### config.mk
export PLATFORM = asap7
export DESIGN_NAME = crossbar_mvm_engine
export DESIGN_NICKNAME = d
export VERILOG_FILES = /design/src/rtl/crossbar_mvm_engine.sv
export SDC_FILE = /design/constraint.sdc
export NUM_CORES = 1
export LEC_CHECK = 0
export BUFFER_PORTS_ARGS = -buffer_cell BUFx2_ASAP7_75t_R
export CORE_MARGIN = 1.2
export CORE_UTILIZATION = 50
export CORNER = TC
export CTS_BUF_LIST = BUFx4_ASAP7_75t_R BUFx8_ASAP7_75t_R BUFx16f_ASAP7_75t_R
export CTS_CLUSTER_SIZE = 30
export DETAILED_ROUTE_END_ITERATION = 8
export PLACE_DENSITY = 0.72
export SYNTH_ARGS = -nofsm -noshare
export SYNTH_HDL_FRONTEND = slang
export SYNTH_SLANG_ARGS = --single-unit
export TNS_END_PERCENT = 1
### constraint.sdc
# times in ps, capacitances in fF
create_clock -name clk -period 1810 [get_ports clk]
set_input_delay 181 -clock clk [delete_from_list [all_inputs] [get_ports clk]]
set_output_delay 181 -clock clk [all_outputs]
set_load 10 [all_outputs]
### src/rtl/crossbar_mvm_engine.sv
// ReRAM crossbar engine: row programming with settle delay and bit-serial
// matrix-vector multiply b = W^T x, sequenced through one valid/ready port.
module crossbar_mvm_engine #(
  parameter int ROWS         = 8,
  parameter int COLS         = 8,
  parameter int WBITS        = 2,
  parameter int XBITS        = 4,
  parameter int WRITE_CYCLES = 4,
  localparam int RB          = $clog2(ROWS),
  localparam int OBITS       = WBITS + XBITS + RB
) (
  input  logic                     clk,
  input  logic                     rst_n,
  input  logic                     cmd_valid,
  output logic                     cmd_ready,
  input  logic                     cmd_op,
  input  logic [RB-1:0]            wr_row,
  input  logic [COLS*WBITS-1:0]    wr_data,
  input  logic [ROWS*XBITS-1:0]    x,
  output logic                     wr_done,
  output logic                     wr_err,
  output logic                     b_valid,
  output logic [COLS*OBITS-1:0]    b,
  output logic                     busy
);

  localparam int CW  = (WRITE_CYCLES > 1) ? $clog2(WRITE_CYCLES) : 1;
  localparam int XIW = (XBITS > 1) ? $clog2(XBITS) : 1;
  localparam logic [CW-1:0]  CNT_LAST = CW'(WRITE_CYCLES - 1);
  localparam logic [XIW-1:0] BIT_TOP  = XIW'(XBITS - 1);
  localparam logic [RB:0]    ROWS_LIM = (RB+1)'(ROWS);

  typedef enum logic [1:0] {IDLE, PROG, MAC} state_t;

  state_t           state;
  logic [WBITS-1:0] w_cell   [ROWS][COLS];
  logic [WBITS-1:0] wr_lat   [COLS];
  logic [XBITS-1:0] x_lat    [ROWS];
  logic [OBITS-1:0] acc      [COLS];
  logic [OBITS-1:0] acc_next [COLS];
  logic [RB-1:0]    row_lat;
  logic [CW-1:0]    cnt;
  logic [XIW-1:0]   bit_idx;
  logic             row_ok;

  assign cmd_ready = (state == IDLE);
  assign busy      = ~cmd_ready;
  // Non-power-of-two ROWS leaves addressable rows that do not exist.
  assign row_ok    = ({1'b0, row_lat} < ROWS_LIM);

  always_comb begin
    for (int unsigned c = 0; c < COLS; c++) begin
      acc_next[c] = acc[c] << 1;
      for (int unsigned r = 0; r < ROWS; r++) begin
        if (x_lat[r][bit_idx]) acc_next[c] = acc_next[c] + OBITS'(w_cell[r][c]);
      end
    end
  end

  always_ff @(posedge clk or negedge rst_n) begin
    if (!rst_n) begin
      state   <= IDLE;
      cnt     <= '0;
      bit_idx <= '0;
      row_lat <= '0;
      wr_done <= 1'b0;
      wr_err  <= 1'b0;
      b_valid <= 1'b0;
      b       <= '0;
      for (int unsigned r = 0; r < ROWS; r++) begin
        x_lat[r] <= '0;
        for (int unsigned c = 0; c < COLS; c++) w_cell[r][c] <= '0;
      end
      for (int unsigned c = 0; c < COLS; c++) begin
        acc[c]    <= '0;
        wr_lat[c] <= '0;
      end
    end else begin
      wr_done <= 1'b0;
      wr_err  <= 1'b0;
      b_valid <= 1'b0;
      unique case (state)
        IDLE: begin
          if (cmd_valid) begin
            if (!cmd_op) begin
              row_lat <= wr_row;
              for (int unsigned c = 0; c < COLS; c++) wr_lat[c] <= wr_data[c*WBITS +: WBITS];
              cnt   <= '0;
              state <= PROG;
            end else begin
              for (int unsigned r = 0; r < ROWS; r++) x_lat[r] <= x[r*XBITS +: XBITS];
              for (int unsigned c = 0; c < COLS; c++) acc[c] <= '0;
              bit_idx <= BIT_TOP;
              state   <= MAC;
            end
          end
        end
        PROG: begin
          cnt <= cnt + 1'b1;
          if (cnt == CNT_LAST) begin
            if (row_ok) begin
              for (int unsigned c = 0; c < COLS; c++) w_cell[row_lat][c] <= wr_lat[c];
            end
            wr_err  <= ~row_ok;
            wr_done <= 1'b1;
            state   <= IDLE;
          end
        end
        MAC: begin
          for (int unsigned c = 0; c < COLS; c++) acc[c] <= acc_next[c];
          bit_idx <= bit_idx - 1'b1;
          if (bit_idx == '0) begin
            for (int unsigned c = 0; c < COLS; c++) b[c*OBITS +: OBITS] <= acc_next[c];
            b_valid <= 1'b1;
            state   <= IDLE;
          end
        end
        default: state <= IDLE;
      endcase
    end
  end

endmodule
### asap7_excerpts/config.mk
# Some lines of asap7/config.mk
# A value set with ?= is a default, which the design's own settings replace.
export DONT_USE_CELLS          = *x1p*_ASAP7* *xp*_ASAP7*
export DONT_USE_CELLS          += SDF* ICG*
export IO_PLACER_H             ?= M4
export IO_PLACER_V             ?= M5
export MIN_ROUTING_LAYER       ?= M2
export MIN_CLK_ROUTING_LAYER   ?= M4
export MAX_ROUTING_LAYER       ?= M7
### asap7_excerpts/tech.lef
# Some lines of asap7/lef/asap7_tech_1x_201209.lef
LAYER M1
  TYPE ROUTING ;
  DIRECTION VERTICAL ;
  PITCH 0.036 ;
  WIDTH 0.018 ;
END M1
LAYER M2
  TYPE ROUTING ;
  DIRECTION HORIZONTAL ;
  WIDTH 0.018 ;
  PITCH 0.045 0.036 ;
END M2
LAYER M3
  TYPE ROUTING ;
  DIRECTION VERTICAL ;
  PITCH 0.036 ;
  WIDTH 0.018 ;
END M3
LAYER M4
  TYPE ROUTING ;
  DIRECTION HORIZONTAL ;
  PITCH 0.048 ;
  WIDTH 0.024 ;
END M4
LAYER M5
  TYPE ROUTING ;
  DIRECTION VERTICAL ;
  PITCH 0.048 ;
  WIDTH 0.024 ;
END M5
LAYER M6
  TYPE ROUTING ;
  DIRECTION HORIZONTAL ;
  PITCH 0.064 ;
  WIDTH 0.032 ;
END M6
LAYER M7
  TYPE ROUTING ;
  DIRECTION VERTICAL ;
  PITCH 0.064 ;
  WIDTH 0.032 ;
  TYPE ROUTING ;
  DIRECTION VERTICAL ;
END M7
# Some lines of asap7/lef/asap7sc7p5t_28_R_1x_220121a.lef
SITE asap7sc7p5t
  CLASS CORE ;
  SIZE 0.054 BY 0.270 ;
END asap7sc7p5t
### asap7_excerpts/setRC.tcl
# Some lines of asap7/setRC.tcl
# kohm/um and fF/um, for estimates until the routed wires are extracted.
set_layer_rc -layer M2 -resistance 4.62311E-02 -capacitance 1.84542E-01
set_layer_rc -layer M3 -resistance 3.63251E-02 -capacitance 1.53955E-01
set_layer_rc -layer M4 -resistance 2.03083E-02 -capacitance 1.89434E-01
set_layer_rc -layer M5 -resistance 1.93005E-02 -capacitance 1.71593E-01
set_layer_rc -layer M6 -resistance 1.18619E-02 -capacitance 1.76146E-01
set_layer_rc -layer M7 -resistance 1.25311E-02 -capacitance 1.47030E-01
set_wire_rc -signal -resistance 3.23151E-02 -capacitance 1.73323E-01
set_wire_rc -clock -resistance 5.13971E-02 -capacitance 1.44549E-01
### asap7_excerpts/cells.lib
/* An excerpt, not the whole library; the values are those that the flow read. It holds, for a
   selection of cell families, the type with the most total area after synthesis. Some cells of the
   worst setup path after synthesis are included. Delay tables are given for some arcs of that path,
   cut to the rows and columns near its slews and loads. Where several tables fit an arc's edges,
   the slowest sets its delay; tables that set no delay on this path are left out. All files have
   the units and conditions of the first. Everything else is left out. */
/* asap7/lib/NLDM/asap7sc7p5t_AO_RVT_TT_nldm_211120.lib.gz */
library (asap7sc7p5t_AO_RVT_TT_nldm_211120) {
  delay_model : table_lookup;
  capacitive_load_unit (1,ff);
  leakage_power_unit : "1pW";
  time_unit : "1ps";
  voltage_unit : "1V";
  nom_temperature : 25;
  nom_voltage : 0.7;
  operating_conditions (PVT_0P7V_25C) {
    process : 1;
    temperature : 25;
    voltage : 0.7;
  }
  lu_table_template (delay_template_7x7_x1) {
    variable_1 : input_net_transition;
    variable_2 : total_output_net_capacitance;
  }
  cell (AO211x2_ASAP7_75t_R) {
    area : 0.23328;
    pin (Y) {
      direction : output;
      function : "(A1 * A2) + (B) + (C)";
      timing () {
        related_pin : "A2";
        timing_sense : positive_unate;
        timing_type : combinational;
        cell_fall (delay_template_7x7_x1) {
          index_1 ("20, 40, 80");
          index_2 ("2.88, 5.76");
          values ( \
            "30.8908, 36.6227", \
            "34.5087, 40.2125", \
            "39.7079, 45.6873" \
          );
        }
      }
    }
    pin (A1) {
      direction : input;
      capacitance : 0.904652;
    }
    pin (A2) {
      direction : input;
      capacitance : 0.85239;
    }
    pin (B) {
      direction : input;
      capacitance : 0.820134;
    }
    pin (C) {
      direction : input;
      capacitance : 0.859869;
    }
  }
  cell (AOI21x1_ASAP7_75t_R) {
    area : 0.11664;
    leakage_power () {
      value : 126.959;
    }
    pin (Y) {
      direction : output;
      function : "(!A1 * !B) + (!A2 * !B)";
    }
    pin (A1) {
      direction : input;
      capacitance : 1.11252;
    }
    pin (A2) {
      direction : input;
      capacitance : 0.963289;
    }
    pin (B) {
      direction : input;
      capacitance : 1.13437;
    }
  }
}
/* asap7/lib/NLDM/asap7sc7p5t_OA_RVT_TT_nldm_211120.lib.gz */
library (asap7sc7p5t_OA_RVT_TT_nldm_211120) {
  lu_table_template (delay_template_7x7_x1) {
    variable_1 : input_net_transition;
    variable_2 : total_output_net_capacitance;
  }
  cell (OA211x2_ASAP7_75t_R) {
    area : 0.11664;
    pin (Y) {
      direction : output;
      function : "(A1 * B * C) + (A2 * B * C)";
      timing () {
        related_pin : "C";
        timing_sense : positive_unate;
        timing_type : combinational;
        when : "(A1 * !A2 * B)";
        cell_rise (delay_template_7x7_x1) {
          index_1 ("10, 20");
          index_2 ("1.44, 2.88");
          values ( \
            "28.2983, 32.4518", \
            "30.1584, 34.3029" \
          );
        }
      }
    }
    pin (A1) {
      direction : input;
      capacitance : 0.488092;
    }
    pin (A2) {
      direction : input;
      capacitance : 0.516908;
    }
    pin (B) {
      direction : input;
      capacitance : 0.393812;
    }
    pin (C) {
      direction : input;
      capacitance : 0.404454;
    }
  }
}
/* asap7/lib/NLDM/asap7sc7p5t_SEQ_RVT_TT_nldm_220123.lib */
library (asap7sc7p5t_SEQ_RVT_TT_nldm_220123) {
  cell (DFFASRHQNx1_ASAP7_75t_R) {
    area : 0.37908;
    leakage_power () {
      value : 288.555;
    }
    pin (QN) {
      direction : output;
      function : "IQN";
    }
    pin (CLK) {
      direction : input;
      capacitance : 0.462899;
    }
    pin (D) {
      direction : input;
      capacitance : 0.561679;
    }
    pin (RESETN) {
      direction : input;
      capacitance : 0.73979;
    }
    pin (SETN) {
      direction : input;
      capacitance : 1.07945;
    }
    ff (IQN,IQNN) {
      clear : "!SETN";
      clocked_on : "CLK";
      next_state : "!D";
      preset : "!RESETN";
    }
  }
}
/* asap7/lib/NLDM/asap7sc7p5t_SIMPLE_RVT_TT_nldm_211120.lib.gz */
library (asap7sc7p5t_SIMPLE_RVT_TT_nldm_211120) {
  lu_table_template (delay_template_7x7_x1) {
    variable_1 : input_net_transition;
    variable_2 : total_output_net_capacitance;
  }
  cell (AND2x2_ASAP7_75t_R) {
    area : 0.08748;
    leakage_power () {
      value : 149.786;
    }
    pin (Y) {
      direction : output;
      function : "(A * B)";
    }
    pin (A) {
      direction : input;
      capacitance : 0.483326;
    }
    pin (B) {
      direction : input;
      capacitance : 0.526322;
    }
  }
  cell (NAND2x1_ASAP7_75t_R) {
    area : 0.08748;
    leakage_power () {
      value : 91.2355;
    }
    pin (Y) {
      direction : output;
      function : "(!A) + (!B)";
    }
    pin (A) {
      direction : input;
      capacitance : 0.990183;
    }
    pin (B) {
      direction : input;
      capacitance : 0.990331;
    }
  }
  cell (OR3x1_ASAP7_75t_R) {
    area : 0.08748;
    pin (Y) {
      direction : output;
      function : "(A) + (B) + (C)";
      timing () {
        related_pin : "C";
        timing_sense : positive_unate;
        timing_type : combinational;
        cell_fall (delay_template_7x7_x1) {
          index_1 ("20, 40, 80");
          index_2 ("0.72, 1.44, 2.88");
          values ( \
            "31.1625, 34.7543, 40.6799", \
            "34.8504, 38.4776, 44.4442", \
            "40.131, 43.9123, 50.0861" \
          );
        }
      }
    }
    pin (A) {
      direction : input;
      capacitance : 0.591509;
    }
    pin (B) {
      direction : input;
      capacitance : 0.553062;
    }
    pin (C) {
      direction : input;
      capacitance : 0.553348;
    }
  }
  cell (XNOR2x1_ASAP7_75t_R) {
    area : 0.17496;
    pin (Y) {
      direction : output;
      function : "(A * B) + (!A * !B)";
      timing () {
        related_pin : "A";
        timing_sense : positive_unate;
        timing_type : combinational;
        when : "B";
        cell_rise (delay_template_7x7_x1) {
          index_1 ("10, 20, 40");
          index_2 ("0.72, 1.44");
          values ( \
            "20.4798, 22.534", \
            "23.5753, 25.6192", \
            "28.7281, 30.9303" \
          );
        }
      }
    }
    pin (A) {
      direction : input;
      capacitance : 1.51956;
    }
    pin (B) {
      direction : input;
      capacitance : 1.51635;
    }
  }
  cell (XNOR2x2_ASAP7_75t_R) {
    area : 0.16038;
    leakage_power () {
      value : 236.537;
    }
    pin (Y) {
      direction : output;
      function : "(A * B) + (!A * !B)";
    }
    pin (A) {
      direction : input;
      capacitance : 0.972655;
    }
    pin (B) {
      direction : input;
      capacitance : 0.940348;
    }
  }
}
Use of the excerpt's cells after synthesis
{"cell_type": "DFFASRHQNx1", "count": 323, "area_um2": 122.443}
{"cell_type": "XNOR2x2", "count": 224, "area_um2": 35.925}
{"cell_type": "AND2x2", "count": 244, "area_um2": 21.345}
{"cell_type": "AOI21x1", "count": 157, "area_um2": 18.312}
{"cell_type": "NAND2x1", "count": 184, "area_um2": 16.096}
{"cell_type": "OR3x1", "count": 89, "area_um2": 7.786}
{"cell_type": "OA211x2", "count": 45, "area_um2": 5.249}
{"cell_type": "AO211x2", "count": 22, "area_um2": 5.132}
{"cell_type": "XNOR2x1", "count": 14, "area_um2": 2.449}
{"cell_type": "other types (38)", "count": 1440, "area_um2": 144.954}
{"cell_type": "total", "count": 2742, "area_um2": 379.692}

Slew, load and delay along the worst setup path after synthesis
OpenSTA, ideal clock, no wires.
{"block": "synth_path_start", "path_kind": "flip-flop to flip-flop", "launch_clk_at_ps": 0.0}
{"cell_type": "DFFASRHQNx1", "pins": "CLK to QN", "edge_in_out": "rise to rise", "input_slew_ps": 0.0, "fanout": 1, "load_cap_fF": 1.20, "cell_delay_ps": 53.0}
{"cell_type": "BUFx6f", "pins": "A to Y", "edge_in_out": "rise to rise", "input_slew_ps": 23.9, "fanout": 8, "load_cap_fF": 7.99, "cell_delay_ps": 24.8}
{"cell_type": "INVx2", "pins": "A to Y", "edge_in_out": "rise to fall", "input_slew_ps": 16.3, "fanout": 9, "load_cap_fF": 7.64, "cell_delay_ps": 19.8}
{"cell_type": "BUFx3", "pins": "A to Y", "edge_in_out": "fall to fall", "input_slew_ps": 27.9, "fanout": 10, "load_cap_fF": 8.46, "cell_delay_ps": 33.6}
{"cell_type": "AO211x2", "pins": "A2 to Y", "edge_in_out": "fall to fall", "input_slew_ps": 23.6, "fanout": 8, "load_cap_fF": 4.66, "cell_delay_ps": 35.1}
{"cell_type": "AND2x2", "pins": "A to Y", "edge_in_out": "fall to fall", "input_slew_ps": 21.5, "fanout": 9, "load_cap_fF": 8.14, "cell_delay_ps": 38.4}
{"cell_type": "BUFx2", "pins": "A to Y", "edge_in_out": "fall to fall", "input_slew_ps": 31.8, "fanout": 10, "load_cap_fF": 6.46, "cell_delay_ps": 37.1}
{"cell_type": "OR3x1", "pins": "C to Y", "edge_in_out": "fall to fall", "input_slew_ps": 26.3, "fanout": 1, "load_cap_fF": 1.49, "cell_delay_ps": 36.1}
{"cell_type": "FAx1", "pins": "CI to CON", "edge_in_out": "fall to rise", "input_slew_ps": 17.7, "fanout": 2, "load_cap_fF": 1.82, "cell_delay_ps": 31.3}
{"cell_type": "FAx1", "pins": "CON to SN", "edge_in_out": "rise to fall", "input_slew_ps": 54.1, "fanout": 1, "load_cap_fF": 0.47, "cell_delay_ps": 18.3}
{"cell_type": "AND2x2", "pins": "A to Y", "edge_in_out": "fall to fall", "input_slew_ps": 25.7, "fanout": 1, "load_cap_fF": 1.13, "cell_delay_ps": 26.6}
{"cell_type": "AOI21x1", "pins": "B to Y", "edge_in_out": "fall to rise", "input_slew_ps": 9.3, "fanout": 2, "load_cap_fF": 2.95, "cell_delay_ps": 20.5}
{"cell_type": "[... 20 more ...]"}
{"cell_type": "OR4x1", "pins": "D to Y", "edge_in_out": "fall to fall", "input_slew_ps": 13.4, "fanout": 2, "load_cap_fF": 0.97, "cell_delay_ps": 39.7}
{"cell_type": "AO21x1", "pins": "B to Y", "edge_in_out": "fall to fall", "input_slew_ps": 16.0, "fanout": 2, "load_cap_fF": 0.95, "cell_delay_ps": 24.6}
{"cell_type": "OA21x2", "pins": "B to Y", "edge_in_out": "fall to fall", "input_slew_ps": 11.4, "fanout": 1, "load_cap_fF": 0.99, "cell_delay_ps": 18.3}
{"cell_type": "NAND2x1", "pins": "B to Y", "edge_in_out": "fall to rise", "input_slew_ps": 9.9, "fanout": 2, "load_cap_fF": 1.12, "cell_delay_ps": 11.8}
{"cell_type": "AND3x1", "pins": "B to Y", "edge_in_out": "rise to rise", "input_slew_ps": 16.9, "fanout": 1, "load_cap_fF": 1.49, "cell_delay_ps": 29.6}
{"cell_type": "FAx1", "pins": "CI to SN", "edge_in_out": "rise to fall", "input_slew_ps": 19.3, "fanout": 2, "load_cap_fF": 1.59, "cell_delay_ps": 57.4}
{"cell_type": "INVx1", "pins": "A to Y", "edge_in_out": "fall to rise", "input_slew_ps": 40.7, "fanout": 1, "load_cap_fF": 0.59, "cell_delay_ps": 14.9}
{"cell_type": "AND4x1", "pins": "A to Y", "edge_in_out": "rise to rise", "input_slew_ps": 16.5, "fanout": 2, "load_cap_fF": 1.01, "cell_delay_ps": 30.9}
{"cell_type": "AO221x1", "pins": "B2 to Y", "edge_in_out": "rise to rise", "input_slew_ps": 17.2, "fanout": 1, "load_cap_fF": 0.40, "cell_delay_ps": 24.0}
{"cell_type": "OA211x2", "pins": "C to Y", "edge_in_out": "rise to rise", "input_slew_ps": 11.0, "fanout": 1, "load_cap_fF": 1.49, "cell_delay_ps": 28.6}
{"cell_type": "XNOR2x1", "pins": "A to Y", "edge_in_out": "rise to rise", "input_slew_ps": 14.6, "fanout": 1, "load_cap_fF": 0.58, "cell_delay_ps": 21.5}
{"cell_type": "OA21x2", "pins": "A2 to Y", "edge_in_out": "rise to rise", "input_slew_ps": 14.9, "fanout": 1, "load_cap_fF": 0.56, "cell_delay_ps": 21.2}
{"block": "synth_path_end", "arrival_ps": 1155.1, "required_time_ps": 1791.2, "path_slack_ps": 636.0}

==> impl_metrics.tcl <==
set metrics [dict create \
    status "completed" \
    totalWireLength_um 8721 \
    synthArstFlopShare 1.000 \
    wl_per_cell_um 2.603 \
    hold_start "acc[15]" \
    fp.coreArea_um2 749.5 \
    r2r-start "bit_idx[1]" \
    worstSetupStartpointType "flop" \
    vdd_drop_max_mv 1.614 \
    grt_pass1_vias 23990 \
    relSlewSlack 0.1285 \
    dr_wl_m4_um 1033 \
    ys_seq_area_frac 0.3225 \
    post-cts-setup-buffers 0 \
    drv_slew 0 \
    portBuffers 130 \
    rows 101 \
    m2_usage 0.2737 \
    drt-m2-wl_um 3091 \
    yosys_warnings 1 \
    cts_tree "built" \
    ys_types 47 \
    syn_inst 2742 \
    cap_violations 0 \
    finalCritPeriodShare 0.7811 \
    cpMaxStageDelayCell "DFFASRHQNx1" \
    fin_crit_ps 1414 \
    chipHeight_um 29.96 \
    busiest_layer "M2" \
    cts-hold-fix-buffers 0 \
    p_per_area_nw_per_um2 4009 \
    drc 0 \
    drive_gt1_frac 0.3409 \
    rsz0062_at_grt "no" \
    clockRootBuffer "BUFx8" \
    use_m3 0.2413 \
    initial_core_util 0.5066 \
    grt_usage 0.1144 \
    globalplace.congestion 0.6039 \
    first_pass_iters 4 \
    end_kind "flop" \
    cts_resized 0 \
    required_ps 1881 \
    yosys.area.top_type "DFFASRHQNx1" \
    critPathLaunch "bit_idx[1]" \
    synth.ff_latch_count 323 \
    vias_per_cell 8.004 \
    areaGrowthSynthToFinish_pct 7.722 \
    grt_overflow 0 \
    htree_levels 1 \
    hp-class "flop to flop" \
    leakage_nw 324.5 \
    clk_pin_slew_worst_paths_ps 17 \
    io_pins 132 \
    synth.area.top_cells "DFFASRHQNx1 (32%), XNOR2x2 (9.5%), AND2x2 (5.6%)" \
    netlist_area_um2 379.7 \
    clk_latency_ps 96 \
    grt_max_degree 95 \
    grt_pass1_wl_um 13240 \
    routed-wl-m3_um 4377 \
    tns_ps 0 \
    vias 26820 \
    setup_viol 0 \
    antennaDiodeCount 0 \
    cts_buffers 20 \
    cts_buffer_depth 3 \
    worstPathArrival_ps 1485 \
    synth_top_area_frac 0.3225 \
    antenna_left 0 \
    dp_hpwl_um 6401 \
    critPathBufInv 4 \
    cp_max_fo 27 \
    skew_ps 10.78 \
    final_nets 3207 \
    drt-initial-drc-count 599 \
    synthFlopType "DFFASRHQNx1" \
    cts.sinks 323 \
    layout_common_cells "DFFASRHQNx1 (323), TIEHIx1 (323), AND2x2 (244), XNOR2x2 (224), INVx1 (200)" \
    path_delay_family "adder cells" \
    die_area_um2 897.4 \
    cpMostUsedCell "FAx1" \
    syn_avg_cell_area_um2 0.1385 \
    fin_total_pwr_mw 1.640 \
    grt_util_m4 0.02476 \
    finalHoldViolations 0 \
    slowest_delay_ps 135 \
    nFillCells 3835 \
    die_w_um 29.96 \
    worstSetupPathType "flop to flop" \
    max_clock_freq_mhz 707.3 \
    worst-slew-pin-transition_ps 278.9 \
]
path summary, 6_finish.rpt:
kind	cells after the start	slack (ps)	to
min reg2reg	1	58	acc[15]
max reg2reg	36	396	b[44]
min	1	58	acc[15]
max in group asynchronous	3	1437	w_cell[78]
min in group asynchronous	1	90	b[70]
max	36	396	b[44]
flip-flops by register name, indices dropped and copies added, names as in the netlist, 2 cells and up:
register / count
cnt: 2
acc: 64
wr_lat: 16
row_lat: 3
state: 2
x_lat: 32
w_cell: 128
b: 72
bit_idx: 2
cells by family (layout without fill, tap and decap cells):
| kind of cell | count (synthesis) | in the layout | synth area share |
|---|---|---|---|
| DFF | 323 | 323 | 0.3225 |
| xor gates and xnor gates | 296 | 296 | 0.1256 |
| buffers and inverters | 352 | 386 | 0.05410 |
| adders and majority gates | 89 | 89 | 0.04381 |
| other | 2 | 324 | 0.0002304 |
| AOI/OAI and AO/OA | 704 | 704 | 0.2182 |
| and+or+nand+nor | 976 | 976 | 0.2356 |
power breakdown:
group	switching (mW)	internal (mW)
registers	0.0937	0.290
logic	0.650	0.444
clock network	0.0807	0.0808
through the flow:
stage	cell area, um^2	hold WS (ps)	std cells	utilization	worst slack (ps)
finish	409.0	58.04	3351	0.5457	396.2
global route	409.0	59.47	3351	0.5457	337.5
CTS	409.0	58.82	3351	0.5457	410.3
detailed placement	400.8	59.31	3315	0.5348	417.8
global placement	400.8	57.38	3315	0.5348	443.5
floorplan	393.8	55.18	3064	-	636.0
cell usage after synthesis (7+ instances only):
cell	number
AO21x1	159
NOR3x1	11
OR5x1	16
AO32x1	24
OR3x1	89
FAx1	68
DFFASRHQNx1	323
OR2x2	104
NAND3x1	13
AOI21x1	157
AND2x2	244
NOR2x1	137
BUFx3	15
NAND2x1	184
OA21x2	134
INVx1	201
AND5x1	17
AND4x1	38
OR4x1	47
OA211x2	45
AO211x2	22
BUFx2	126
AO221x1	7
AOI211x1	18
XOR2x2	58
AND3x1	74
XNOR2x2	224
OAI22x1	52
MAJx2	21
XNOR2x1	14
OAI21x1	55
per-layer routing:
layer  part of all wire  up-vias
M1                    -     9507
M2                 0.35    15280
M6                    0        0
M3                 0.50     1827
M7                    0        -
M5                0.025        0
M4                 0.12      206
worst register-to-register path: cells and delay by family, from the launching register on:
| kind | cells | stage delay [ps] |
|---|---|---|
| xor gates and xnor gates | 1 | 22 |
| adders and majority gates | 7 | 384 |
| AOI/OAI and AO/OA | 11 | 302 |
| DFF | 1 | 135 |
| and+or+nand+nor | 13 | 364 |
| buffers and inverters | 4 | 183 |
cell type report:
type | count | area, um^2 | share of cell area
Multi-Input combinational cell | 2065 | 236.6 | 0.5785
Sequential cell | 323 | 122.4 | 0.2994
Tie cell | 324 | 14.17 | 0.03465
Timing Repair Buffer | 147 | 11.30 | 0.02763
Inverter | 203 | 8.938 | 0.02185
Tap cell | 253 | 7.377 | 0.01804
Clock buffer | 24 | 6.678 | 0.01633
Clock inverter | 12 | 1.487 | 0.003636
Power figures use the tool's default switching activity.
